<file path="config.mk">
export PLATFORM = asap7
export DESIGN_NAME = hazard_unit
export DESIGN_NICKNAME = d
export VERILOG_FILES = /design/src/rtl/cpu_pkg.sv /design/src/rtl/hazard_fwd_port.sv /design/src/rtl/hazard_unit.sv
export SDC_FILE = /design/constraint.sdc
export NUM_CORES = 1
export LEC_CHECK = 0
export ABC_AREA = 1
export BUFFER_PORTS_ARGS = -buffer_cell BUFx3_ASAP7_75t_R
export CORE_MARGIN = 2.5
export CORE_UTILIZATION = 40
export CORNER = WC
export CTS_BUF_LIST = BUFx16f_ASAP7_75t_R
export CTS_CLUSTER_DIAMETER = 40
export DETAILED_ROUTE_END_ITERATION = 10
export PLACE_DENSITY = 0.79
export SYNTH_ARGS = -nofsm -noshare
export SYNTH_HDL_FRONTEND = slang
export SYNTH_SLANG_ARGS = --single-unit
</file>
<file path="constraint.sdc">
# times in ps, capacitances in fF
create_clock -name i_clk -period 1240 [get_ports i_clk]
set_clock_uncertainty 10 [all_clocks]
set_input_delay 124 -clock i_clk [delete_from_list [all_inputs] [get_ports i_clk]]
set_output_delay 124 -clock i_clk [all_outputs]
set_load 2 [all_outputs]
</file>
<file path="src/rtl/cpu_pkg.sv">
// Shared hazard-tracking types and forwarding-select width helper.
package cpu_pkg;

  // One in-flight instruction as seen by the hazard logic.
  typedef struct packed {
    logic       valid;
    logic [4:0] rd;
    logic       is_load;
  } hz_entry_t;

  // Forwarding select width for the default pipeline depth; 0 means register file.
  localparam int HZ_DEPTH = 2;
  localparam int FWD_W    = $clog2(HZ_DEPTH + 1);

  // Same width rule for any depth, used by modules whose DEPTH is overridden.
  function automatic int fwd_w(input int depth);
    return $clog2(depth + 1);
  endfunction

endpackage

</file>
<file path="src/rtl/hazard_fwd_port.sv">
// Priority match and operand mux for one source-operand read port.
module hazard_fwd_port #(
  parameter int DEPTH      = 2,
  parameter int XLEN       = 32,
  parameter int LOAD_STAGE = 2,
  parameter int FWD_W      = 2
) (
  input  logic [4:0]                 i_rs_addr,
  input  logic [DEPTH-1:0]           i_stg_vld,
  input  logic [DEPTH-1:0][4:0]      i_stg_rd,
  input  logic [DEPTH-1:0]           i_stg_ld,
  input  logic [DEPTH-1:0][XLEN-1:0] i_stage_wdata,
  input  logic [XLEN-1:0]            i_rf_rdata,
  output logic [FWD_W-1:0]           o_fwd_sel,
  output logic [XLEN-1:0]            o_rs_data,
  output logic                       o_load_hz
);

  int   hit_k;
  logic hit_ld;

  // Scan oldest to youngest so the youngest (smallest k) match overwrites older ones.
  always_comb begin
    o_fwd_sel = '0;
    o_rs_data = i_rf_rdata;
    hit_k     = 0;
    hit_ld    = 1'b0;
    for (int k = DEPTH; k >= 1; k--) begin
      if (i_stg_vld[k-1] && (i_stg_rd[k-1] != 5'd0) && (i_stg_rd[k-1] == i_rs_addr)) begin
        o_fwd_sel = FWD_W'(k);
        o_rs_data = i_stage_wdata[k-1];
        hit_k     = k;
        hit_ld    = i_stg_ld[k-1];
      end
    end
    // A load result is not ready until it reaches LOAD_STAGE.
    o_load_hz = hit_ld && (hit_k < LOAD_STAGE);
  end

endmodule

</file>
<file path="src/rtl/hazard_unit.sv">
// Pipeline hazard tracker: forwarding selection, load-use stall, stall counter.
module hazard_unit #(
  parameter  int DEPTH      = 2,
  parameter  int NREAD      = 2,
  parameter  int LOAD_STAGE = 2,
  parameter  int XLEN       = 32,
  localparam int FWD_W      = cpu_pkg::fwd_w(DEPTH)
) (
  input  logic                        i_clk,
  input  logic                        i_rst_n,
  input  logic                        i_issue_valid,
  input  logic [4:0]                  i_issue_rd,
  input  logic                        i_issue_is_load,
  input  logic [NREAD-1:0][4:0]       i_issue_rs_addr,
  input  logic                        i_kill,
  input  logic [NREAD-1:0][XLEN-1:0]  i_rf_rdata,
  input  logic [DEPTH-1:0][XLEN-1:0]  i_stage_wdata,
  output logic                        o_stall,
  output logic [NREAD-1:0][FWD_W-1:0] o_fwd_sel,
  output logic [NREAD-1:0][XLEN-1:0]  o_rs_data,
  output logic [31:0]                 o_stall_count
);
  import cpu_pkg::*;

  hz_entry_t [DEPTH-1:0]      stage_q, stage_d;
  logic [31:0]                stall_count_q, stall_count_d;
  logic [DEPTH-1:0]           stg_vld, stg_ld;
  logic [DEPTH-1:0][4:0]      stg_rd;
  logic [NREAD-1:0]           port_hz;
  logic                       issue_fire;

  // A kill squashes the issuing instruction, so it also cancels any stall.
  assign o_stall    = i_issue_valid && (|port_hz) && !i_kill;
  assign issue_fire = i_issue_valid && !o_stall && !i_kill;

  // Next tracking state: new entry (or bubble) enters stage 1, others shift down.
  always_comb begin
    stage_d = '0;
    if (issue_fire) begin
      stage_d[0].valid   = 1'b1;
      stage_d[0].rd      = i_issue_rd;
      stage_d[0].is_load = i_issue_is_load;
    end
    for (int k = 1; k < DEPTH; k++) begin
      stage_d[k] = stage_q[k-1];
    end
  end

  // Saturating count of cycles spent stalled.
  always_comb begin
    stall_count_d = stall_count_q;
    if (o_stall && (stall_count_q != 32'hFFFF_FFFF)) begin
      stall_count_d = stall_count_q + 32'd1;
    end
  end

  // Tracking pipeline and stall counter; reset drops every in-flight entry.
  always_ff @(posedge i_clk or negedge i_rst_n) begin
    if (!i_rst_n) begin
      stage_q       <= '0;
      stall_count_q <= '0;
    end else begin
      stage_q       <= stage_d;
      stall_count_q <= stall_count_d;
    end
  end

  assign o_stall_count = stall_count_q;

  // Split entries into per-field vectors for the port matchers.
  always_comb begin
    stg_vld = '0;
    stg_rd  = '0;
    stg_ld  = '0;
    for (int k = 0; k < DEPTH; k++) begin
      stg_vld[k] = stage_q[k].valid;
      stg_rd[k]  = stage_q[k].rd;
      stg_ld[k]  = stage_q[k].is_load;
    end
  end

  for (genvar p = 0; p < NREAD; p++) begin : g_port
    hazard_fwd_port #(
      .DEPTH      (DEPTH),
      .XLEN       (XLEN),
      .LOAD_STAGE (LOAD_STAGE),
      .FWD_W      (FWD_W)
    ) u_port (
      .i_rs_addr     (i_issue_rs_addr[p]),
      .i_stg_vld     (stg_vld),
      .i_stg_rd      (stg_rd),
      .i_stg_ld      (stg_ld),
      .i_stage_wdata (i_stage_wdata),
      .i_rf_rdata    (i_rf_rdata[p]),
      .o_fwd_sel     (o_fwd_sel[p]),
      .o_rs_data     (o_rs_data[p]),
      .o_load_hz     (port_hz[p])
    );
  end

endmodule

</file>
# Word level (Yosys, flattened, before mapping)

Index checks and enable logic that the tools add are counted.

Bits in registers: 46
Input port bits: 148
Output and inout bits: 101
Word-level logic and storage cells: 50

Add/subtract/negate cells: 1
Order comparisons: 2
Eq/ne operators: 5
Mux-type cells: 17
Reductions and logical operators: 18

Operators with widths:

| operator              | number |
|---|---|
| $mux 32               | 4 |
| $add 32x1->32 const B | 1 |
| $ne 32x32->1 const B  | 1 |
| $eq 5x5->1            | 4 |
| $mux 2                | 8 |
| $logic_and 1x1->1     | 13 |
| $reduce_bool 5->1     | 2 |
| $mux 7                | 1 |
| $lt 2x2->1 const B    | 2 |
| $mux 1                | 4 |
| $logic_not 1->1       | 2 |
| $reduce_or 2->1       | 1 |

# Logic depth before layout (Yosys ltp)

Gate-level depths: netlist (run 1).

Depth after elaboration: 14
Depth in mapped cells: 10
Depth with buffers taken out: 8

# Cells and area by module

From an unflattened synthesis (run 1), not the netlist that was laid out.

Cell total of the unflattened synthesis: 764
Area, all modules: 92.714 sq um

Modules (own cells, without submodules):

| module          | instances | cells an instance | area each (sq um) | sequential area each (sq um) |
|---|---|---|---|---|
| hazard_fwd_port | 2         | 208               | 23.474            | 0.000 |
| hazard_unit     | 1         | 348               | 45.767            | 17.438 |

# Worst setup path after synthesis (run 1)

Ideal clock, no wire load.

Kind: input -> output
Start point: input port i_issue_rs_addr[5] in the netlist's numbering
End point: output port o_rs_data[33] in the netlist's numbering
Arrival time: 441.4 ps
Data required time: 1106.0 ps
Setup slack: 664.6 ps
Stages on the path: 8
Path buffers: 1
Path through: XOR2x2 -> NAND2x1 -> OR4x1 -> NOR2x1 -> INVx1 -> BUFx2 -> NAND2x1 -> AOI21x1

RTL lines:

| element            | line              | text |
|---|---|---|
| start: declaration | hazard_unit.sv:14 | `input logic [NREAD-1:0][4:0] i_issue_rs_addr,` |
| end: declaration   | hazard_unit.sv:20 | `output logic [NREAD-1:0][XLEN-1:0] o_rs_data,` |

==> summary.md, run 1 <==
| Metric | Value |
|---|---|
| Dpl cells | 971 |
| Port Buf Inserts | 248 |
| Antenna viol nets, final | 0 |
| Vias in the first global route | 6027 |
| Nets | 1028 |
| Post-cts gate resize count | 0 |
| # diodes | 0 |
| Clock latency on the worst-skew pair | 57 ps |
| Cell taking the most area after synthesis | DFFASRHQNx1 |
| Area of the die | 348 sq um |
| Dpl cell area | 99.1 sq um |
| Register bit total from synthesis | 45 |
| Dominant cells by area after synthesis | DFFASRHQNx1 23%, AOI21x1 21%, NAND2x1 11%, NOR2x1 11%, OAI21x1 10% |
| Slew Limit Headroom | 0.149 |
| CP Capture Type | primary output |
| Crit path cell chain | XOR2x2, NAND2x1, OR4x1, NOR2x1, INVx2, BUFx2, NAND2x1, AOI21x1, BUFx3 |
| Crit-path max cell delay | 122 ps |
| Cell area after layout | 101 sq um |
| Pin count of the biggest net entering global routing | 46 |
| Setup repair after global routing missed its margin | no |
| Final Max Tran Viols | 0 |
| Yosys warns | 1 |
| CTS Buf Count | 5 |
| Fin Hold WS | 61.1 ps |
| Tot GR Track Use | 0.0824 |
| Avg Cell Area, Syn | 0.123 sq um |
| Share of the yosys chip area belonging to registers | 0.229 |
| Cell leakage power | 1230 nW |
| Via Count | 6453 |
| Pwr Total | 0.0861 mW |
| FMAX | 1140 MHz |
| Most frequent cells after synthesis | 132 x AOI21x1, 92 x NAND2x1, 92 x NOR2x1, 64 x OAI21x1, 45 x DFFASRHQNx1 |
| PD cells | 853 mW/mm^2 |
| Drt pass-1 iters | 2 |
| Drt wl/cell | 2.51 um |
| Reg2Reg Depth | 8 |
| MaxCap Viol Count | 0 |
| CP Data Required Time | 1106 ps |
| Worst reg2reg path endpoint | o_stall_count[1] |
| Worst reg2reg path startpoint | stage_d[9] |
| Worst Path Max Fanout | 25 |
| Share of layout cells above drive strength 1 | 0.379 |
| Chip Width | 18.7 um |
| Grt total ovfl | 0 |
| Path category of the worst min-delay check | register to register |
| I/O pin count | 249 |
| DRC viols | 0 |
| CP Class | register to primary output |
| Post-Layout Cell Count | 979 |
| Status | finished, final reports clean |
| Max clock buf depth | 2 |
| Critical Path Slowest Stage Cell | NOR2x1 |
| Peak VDD IR | 0.000641 V |
| CP arrival | 740 ps |
| Distinct cells, synth | 28 |
| FP Rows | 49 |
| Final setup vio count | 0 |
| Finished Core Util | 0.560 |
| Yosys top cell area share | 0.229 |
| Ys flop type | DFFASRHQNx1 |
| Post-route setup slack | 366 ps |
| Routability cong. | 0.585 |
| Pre-CTS setup slack | 402 ps |
| First-pass GRT wire length | 3590 um |
| Setup crit start | stage_q[9] |
| Cts hold-fix bufs | 0 |
| Clock tree sinks | 45 |
| DR vias/cell | 6.59 |
| DRT iter0 DRCs | 81 |
| Post-Syn Area | 74.6 sq um |
| Setup_tns | 0 ps |
| DP HPWL | 2100 um |
| Die Height | 18.7 um |
| Clock Pin Slew Worst Setup and Hold Paths | 16 ps |
| Min Clock Period, post-route | 874 ps |
| Cell mode on critical path | NAND2x1 |
| Initial core utilization | 0.415 |
| Final hold vios | 0 |
| Most common cell in the synthesized netlist | AOI21x1 |
| Detailed Route WL | 2450 um |
| Worst setup path end | o_rs_data[43] |
| Area delta synth->final | 35.2% |
| Placeable Area | 180 sq um |
| Depth of the CTS H-tree | 2 |
| Final worst path period share | 0.705 |
| Async set-or-reset flop fraction in the synthesized netlist | 1.00 |
| Flop-to-flop setup slack | 473 ps |
| Slew @ Worst Pin | 272 ps |
| CTS tree | built |
| # Post-CTS Setup Buffers | 0 |
| CTS root buf | BUFx16f |
| Gate Count Post-Synth | 606 |
| CP startpoint kind | register |
## placed cells by master (no fill, tap or decap)
cell type / n
AND2x2: 11
NOR2x1: 92
TIEHIx1: 45
OR4x1: 2
NOR3x2: 1
AND3x1: 9
NOR2x2: 3
INVx4: 1
INVx1: 42
BUFx3: 249
XOR2x2: 28
AND4x1: 6
AOI21x1: 132
INVx2: 7
XNOR2x1: 2
XNOR2x2: 12
OAI21x1: 64
NAND2x1: 92
AO21x1: 4
DFFASRHQNx1: 45
NAND3x1: 6
BUFx16f: 5
BUFx2: 8
NOR3x1: 5
NAND3x2: 3
NAND2x2: 2
OR2x2: 2
INVx3: 2
OR3x1: 1
## flip-flops by register name (all words and copies together) (netlist names)
name	count
stage_d	7
o_stall_count	32
stage_q	6
## critical path, delay by kind of cell, from the launching register on
kind                      cells  cell delay, ps
AOI/OAI and AO/OA             1              27
xor gates and xnor gates      1              63
buffers and inverters         3             230
DFF                           1             108
and+or+nand+nor               4             238
## report_power, final
group	internal (mW)	switching (mW)
registers	0.0200	0.000590
logic	0.0155	0.0128
clock network	0.0225	0.0135
total	0.0580	0.0269
## cell type report
type                    count  area (sq um)
clock buffers               5          1.60
clock inverters             3         0.219
fillers                   945          79.1
inverters                  49          2.26
multi-input cells         477          52.6
flip-flops and latches     45          17.1
well taps                  98          2.86
tie cells                  45          1.97
repair buffers            257          22.4
## kinds of logic (layout without fill, tap and decap cells)
family	after synthesis	in the layout	synth area share
AO/OA/AOI/OAI	200	200	0.311
XOR/XNOR	42	42	0.0906
buffers and inverters	83	314	0.0666
flip-flops	45	45	0.229
other	1	45	0.000586
AND/OR/NAND/NOR	235	235	0.303
## routing by layer
metal	vias to the layer above	GRT usage	part of all wire	wire length (um)
M6	0	0	0	0
M2	3383	0.166	0.33	803
M7	-	0	0	0
M4	126	0.0556	0.17	415
M5	0	0.0412	0.088	215
M3	474	0.146	0.42	1020
M1	2470	-	-	-
## worst min path at each step
stage / from / to / cells after the start
floorplan: stage_d[13] / stage_q[13] / 1
global placement: stage_d[13] / stage_q[13] / 1
detailed placement: stage_d[13] / stage_q[13] / 1
CTS: stage_d[13] / stage_q[13] / 1
global route: stage_d[13] / stage_q[13] / 1
finish: stage_d[13] / stage_q[13] / 1
No activity file was read; power rests on OpenSTA's default activity.
==> inputs of run 2 (changes only) <==
Settings changed: PLACE_DENSITY 0.79 to 0.82.
Clock period 1240 ps to 790 ps, I/O delays scaled along.
==> run 2 against run 1 <==
Register-to-register slack got worse by 260 ps. First-iteration DRC count grew 25%. Critical path type unchanged. Routed wire length increased by 0.86%. Global-route usage rose by 0.098 points. Utilization rose by 0.15 points. Largest power group unchanged. Sequential share of layout area about the same. Sequential power up 57%. Highest routed layer unchanged. Flip-flop and latch count unchanged. Largest cell class unchanged. Die area is the same. Non-clock buffer count is 2 higher.
==> summary.md, run 2 (synthesis gave the netlist of run 1 again) <==
| Metric | Value |
|---|---|
| Status | finished, final reports clean |
| Antenna viol nets, final | 0 |
| Crit-path max cell delay | 104 ps |
| Cell area after layout | 101 sq um |
| CP startpoint kind | register |
| Pin count of the biggest net entering global routing | 46 |
| DRT iter0 DRCs | 101 |
| Fin Hold WS | 38.5 ps |
| DP HPWL | 2110 um |
| Vias in the first global route | 5924 |
| First-pass GRT wire length | 3610 um |
| Clock latency on the worst-skew pair | 57 ps |
| MaxCap Viol Count | 0 |
| CP Class | register to primary output |
| Max clock buf depth | 2 |
| Setup repair after global routing missed its margin | no |
| Routability cong. | 0.590 |
| Detailed Route WL | 2470 um |
| # Post-CTS Setup Buffers | 0 |
| Setup_tns | 0 ps |
| Clock Pin Slew Worst Setup and Hold Paths | 16 ps |
| Area of the die | 348 sq um |
| CP Data Required Time | 701 ps |
| GRT M4 Usage | 0.0533 |
| Worst reg2reg path startpoint | o_stall_count[0] |
| M2 GRT Util | 0.174 |
| Drt pass-1 iters | 4 |
| Initial core utilization | 0.415 |
| Critical Path Slowest Stage Cell | DFFASRHQNx1 |
| Final Max Tran Viols | 0 |
| Flop-to-flop setup slack | 217 ps |
| HP Start | i_issue_rd[3] |
| CTS tree | built |
| Slew Limit Headroom | 0.180 |
| Setup crit start | stage_q[9] |
| Commonest non-fill, non-tap cells in the layout | 257 x BUFx3, 132 x AOI21x1, 92 x NOR2x1, 92 x NAND2x1, 64 x OAI21x1 |
| Most common cell after layout, fill and taps aside | BUFx3 |
| Area delta synth->final | 35.6% |
| Min Clock Period, post-route | 662 ps |
| Slew @ Worst Pin | 263 ps |
| Via Count | 6555 |
| CTS Buf Count | 5 |
| GRT busiest layer | M2 |
| Cell mode on critical path | NAND2x1 |
| Final worst path period share | 0.839 |
| Worst Path Max Fanout | 28 |
| Dpl cell area | 99.4 sq um |
| CP Capture Type | primary output |
| Chip Width | 18.7 um |
| DRC viols | 0 |
| I/O pin count | 249 |
| Cell leakage power | 1250 nW |
| Drt wl/cell | 2.52 um |
| CTS root buf | BUFx16f |
| # diodes | 0 |
| FP Rows | 49 |
| Die Height | 18.7 um |
| Finished Core Util | 0.562 |
| Clock tree sinks | 45 |
| Post-cts gate resize count | 0 |
| Cts hold-fix bufs | 0 |
| CP arrival | 573 ps |
| Port Buf Inserts | 248 |
| Final hold vios | 0 |
| PD cells | 1320 mW/mm^2 |
| Grt total ovfl | 0 |
| Nets | 1030 |
| Share of layout cells above drive strength 1 | 0.379 |
| Crit path cell chain | XOR2x2, NAND2x1, OR4x1, NOR2x1, INVx2, BUFx2, NAND2x1, AOI21x1, BUFx3 |
| Pwr Total | 0.133 mW |
| Path category of the worst min-delay check | input port to register |
| Tot GR Track Use | 0.0834 |
| Depth of the CTS H-tree | 2 |
| Max reg flops | 32 |
| FMAX | 1510 MHz |
| Peak VDD IR | 0.000967 V |
| Final setup vio count | 0 |
| Grt M3 use | 0.149 |
| DR vias/cell | 6.68 |
| Placeable Area | 180 sq um |
run 2: where the power goes:
part,switching (mW),internal [mW],leakage [nW]
sequential,0.000855,0.0314,84.6
combinational,0.0203,0.0243,1120
clock,0.0201,0.0348,37.1
run 2: final cells by class:
cell class | instances | area (sq um)
Tap cell | 98 | 2.86
Clock inverter | 3 | 0.160
Timing Repair Buffer | 259 | 22.7
Inverter | 49 | 2.26
Clock buffer | 5 | 1.60
Multi-Input combinational cell | 477 | 52.6
Fill cell | 937 | 78.9
Tie cell | 45 | 1.97
Sequential cell | 45 | 17.1
run 2: worst paths after layout:
kind / endpoint / cells past startpoint
worst max-delay path: o_rs_data[11] / 9
worst min-delay path: stage_d[11] / 2
worst max register to register: o_stall_count[13] / 8
worst min register to register: stage_q[13] / 1
max in group asynchronous: stage_q[8] / 1
min in group asynchronous: o_stall_count[13] / 1
run 2: worst max-delay path, delay by kind of cell (launching register included):
family | cells | cell delay [ps]
xor+xnor | 1 | 62
buf+inv | 3 | 200
simple gates | 4 | 120
compound gates | 1 | 19
flops | 1 | 104
run 2: through the flow:
stage | cells | setup WS, ps
6_report | 981 | 128
5_1_grt | 981 | 105
4_1_cts | 981 | 133
3_5_place_dp | 973 | 195
3_3_place_gp | 973 | 200
2_1_floorplan | 650 | 270
run 2: metal layers:
metal  wire length [um]  share of wire
M7                    0              0
M6                    0              0
M5                  190          0.077
M4                  438           0.18
M3                 1030           0.41
M2                  819           0.33
==> inputs of run 3 (changes only) <==
Clock period 790 ps to 584 ps, I/O delays scaled along.
==> run 3 against run 2 <==
Via count is 1.3% higher. Clock power is 41% higher. Register-to-register slack worse by 150 ps. Hold slack worse by 20 ps. Clock-buffer cell count stayed put. Die area stayed put. Critical path depth is 1 lower. Global-route usage is 0.12 points higher. Utilization is 0.87 points higher. Combinational power is 34% higher. Final cell count is 1.2% higher.
==> summary.md, run 3 (synthesis gave the netlist of run 1 again) <==
| Metric | Value |
|---|---|
| Status | finished, final reports clean |
| Worst Path Max Fanout | 33 |
| Chip Width | 18.7 um |
| Worst Path Buf+Inv | 2 |
| Clock latency on the worst-skew pair | 58 ps |
| Slew Limit Headroom | 0.343 |
| Dpl cell area | 101 sq um |
| P_sw | 0.0580 mW |
| CP Class | register to primary output |
| CP Capture Type | primary output |
| Clock tree sinks | 45 |
| Switching part of the total | 0.317 |
| Worst reg2reg path endpoint | o_stall_count[11] |
| DP HPWL | 2120 um |
| CP startpoint kind | register |
| # diodes | 0 |
| Drt wl/cell | 2.50 um |
| Max clock buf depth | 2 |
| PD cells | 1780 mW/mm^2 |
| DRT M2 WL | 812 um |
| Critical Path Slowest Stage Cell | DFFASRHQNx1 |
| Fin Hold WS | 18.4 ps |
| Share of layout cells above drive strength 1 | 0.389 |
| Nets | 1042 |
| Cell leakage power | 1300 nW |
| Worst reg2reg path startpoint | o_stall_count[1] |
| Cts hold-fix bufs | 0 |
| FMAX | 1740 MHz |
| Max reg flops | 32 |
| M4 WL | 441 um |
| CP Data Required Time | 516 ps |
| Vias in the first global route | 6078 |
| Finished Core Util | 0.571 |
| CTS root buf | BUFx16f |
| MaxCap Viol Count | 0 |
| Pint | 0.124 mW |
| FF+latch area | 17.1 sq um |
| Area of the die | 348 sq um |
| Drt pass-1 iters | 4 |
| Final hold vios | 0 |
| DRC viols | 0 |
| Sequential share of power | 0.239 |
| Final worst path period share | 0.986 |
| WL M3 | 1010 um |
| FP Rows | 49 |
| Crit path max-delay family | buffers and inverters |
| Clock power frac | 0.425 |
| CTS Buf Count | 5 |
| Final setup vio count | 0 |
| CTS tree | built |
| Path category of the worst min-delay check | input port to register |
| Dpl cells | 985 |
| HP Start | i_issue_rd[2] |
| CP arrival | 507 ps |
| Setup repair after global routing missed its margin | yes |
| Initial core utilization | 0.415 |
| Worst min-delay path endpoint | stage_d[10] |
| Logic pwr share | 0.336 |
| Min Clock Period, post-route | 576 ps |
| Flop-to-flop setup slack | 64 ps |
| Crit path cell chain | XOR2x2, NAND2x1, OR4x1, NOR2x1, BUFx5, AOI21x1, AOI21x1, BUFx3 |
| Most common cell after layout, fill and taps aside | BUFx3 |
| Port Buf Inserts | 248 |
| Cell mode on critical path | AOI21x1 |
| Reg2Reg Depth | 9 |
| I/O pin count | 249 |
| Area of the multi-input gates | 52.6 sq um |
| Grt total ovfl | 0 |
| Depth of the CTS H-tree | 2 |
| Area delta synth->final | 37.6% |
| Pwr Total | 0.183 mW |
| Commonest non-fill, non-tap cells in the layout | 252 x BUFx3, 132 x AOI21x1, 92 x NOR2x1, 92 x NAND2x1, 64 x OAI21x1 |
| Slew @ Worst Pin | 210 ps |
| Antenna viol nets, final | 0 |
| Final-layout fill cell count | 943 |
| Die Height | 18.7 um |
| Hold Path Depth | 2 |
| Peak VDD IR | 0.00115 V |
| Placeable Area | 180 sq um |
| Post-Layout Cell Count | 993 |
| Final Max Tran Viols | 0 |
| Clock Pin Slew Worst Setup and Hold Paths | 16 ps |
| Detailed Route WL | 2480 um |
| Tot GR Track Use | 0.0846 |
| DRT iter0 DRCs | 45 |
| First-pass GRT wire length | 3680 um |
| Pin count of the biggest net entering global routing | 46 |
| DR vias/cell | 6.68 |
| Crit-path max cell delay | 104 ps |
| Cell area after layout | 103 sq um |
| Via Count | 6638 |
| Routability cong. | 0.600 |
==> run 3: cell types whose count changed in the layout (fill, tap and decap cells not counted), sizes merged <==
| cell | delta |
|---|---|
| BUF | +12 |
==> run 3: how the worst max path moves through the flow <==
stage | start | endpoint | slack (ps) | cells past startpoint
3_3_place_gp | stage_d[8] | o_rs_data[61] | 63 | 9
6_report | stage_q[9] | o_rs_data[1] | 8 | 8
4_1_cts | stage_q[9] | o_rs_data[11] | 5 | 9
5_1_grt | stage_q[9] | o_rs_data[1] | -2 | 8
3_5_place_dp | stage_d[8] | o_rs_data[61] | 56 | 9
2_1_floorplan | stage_q[9] | o_rs_data[10] | 85 | 8
==> run 3: layer usage <==
layer / share of wire / GRT usage / vias to the layer above
M5: 0.086 / 0.0424 / 2
M2: 0.33 / 0.178 / 3472
M3: 0.41 / 0.147 / 539
M4: 0.18 / 0.0520 / 123
M7: 0 / 0 / -
M1: - / - / 2500
M6: 0 / 0 / 2
==> run 3: per-stage QoR <==
| stage | TNS, ps | setup slack, ps |
|---|---|---|
| 3_3_place_gp | 0 | 63.3 |
| 6_report | 0 | 8.22 |
| 5_1_grt | -5.42 | -2.48 |
| 3_5_place_dp | 0 | 55.6 |
| 2_1_floorplan | 0 | 85.0 |
| 4_1_cts | 0 | 4.77 |
==> run 3: cell type report <==
cell class | count | area share
well taps | 98 | 0.0278
flip-flops and latches | 45 | 0.166
clock inverters | 3 | 0.00255
repair buffers | 271 | 0.235
tie cells | 45 | 0.0192
clock buffers | 5 | 0.0156
multi-input cells | 477 | 0.512
inverters | 49 | 0.0220
==> run 3: power groups by stage <==
stage                     clock [mW]  sequential, mW  combinational (mW)
after detailed placement           0          0.0445              0.0617
final                         0.0778          0.0437              0.0615
after global routing          0.0803          0.0437              0.0644
after CTS                     0.0786          0.0437              0.0619
after floorplan                    0          0.0444              0.0250
after global placement             0          0.0444              0.0614
==> run 3: timing repair <==
item | 4_1_cts | 5_1_grt
gates resized for setup | 2 | 11
pin swaps | 0 | 1
setup buffers | 0 | 0
setup endpoints to repair | 32 | 62
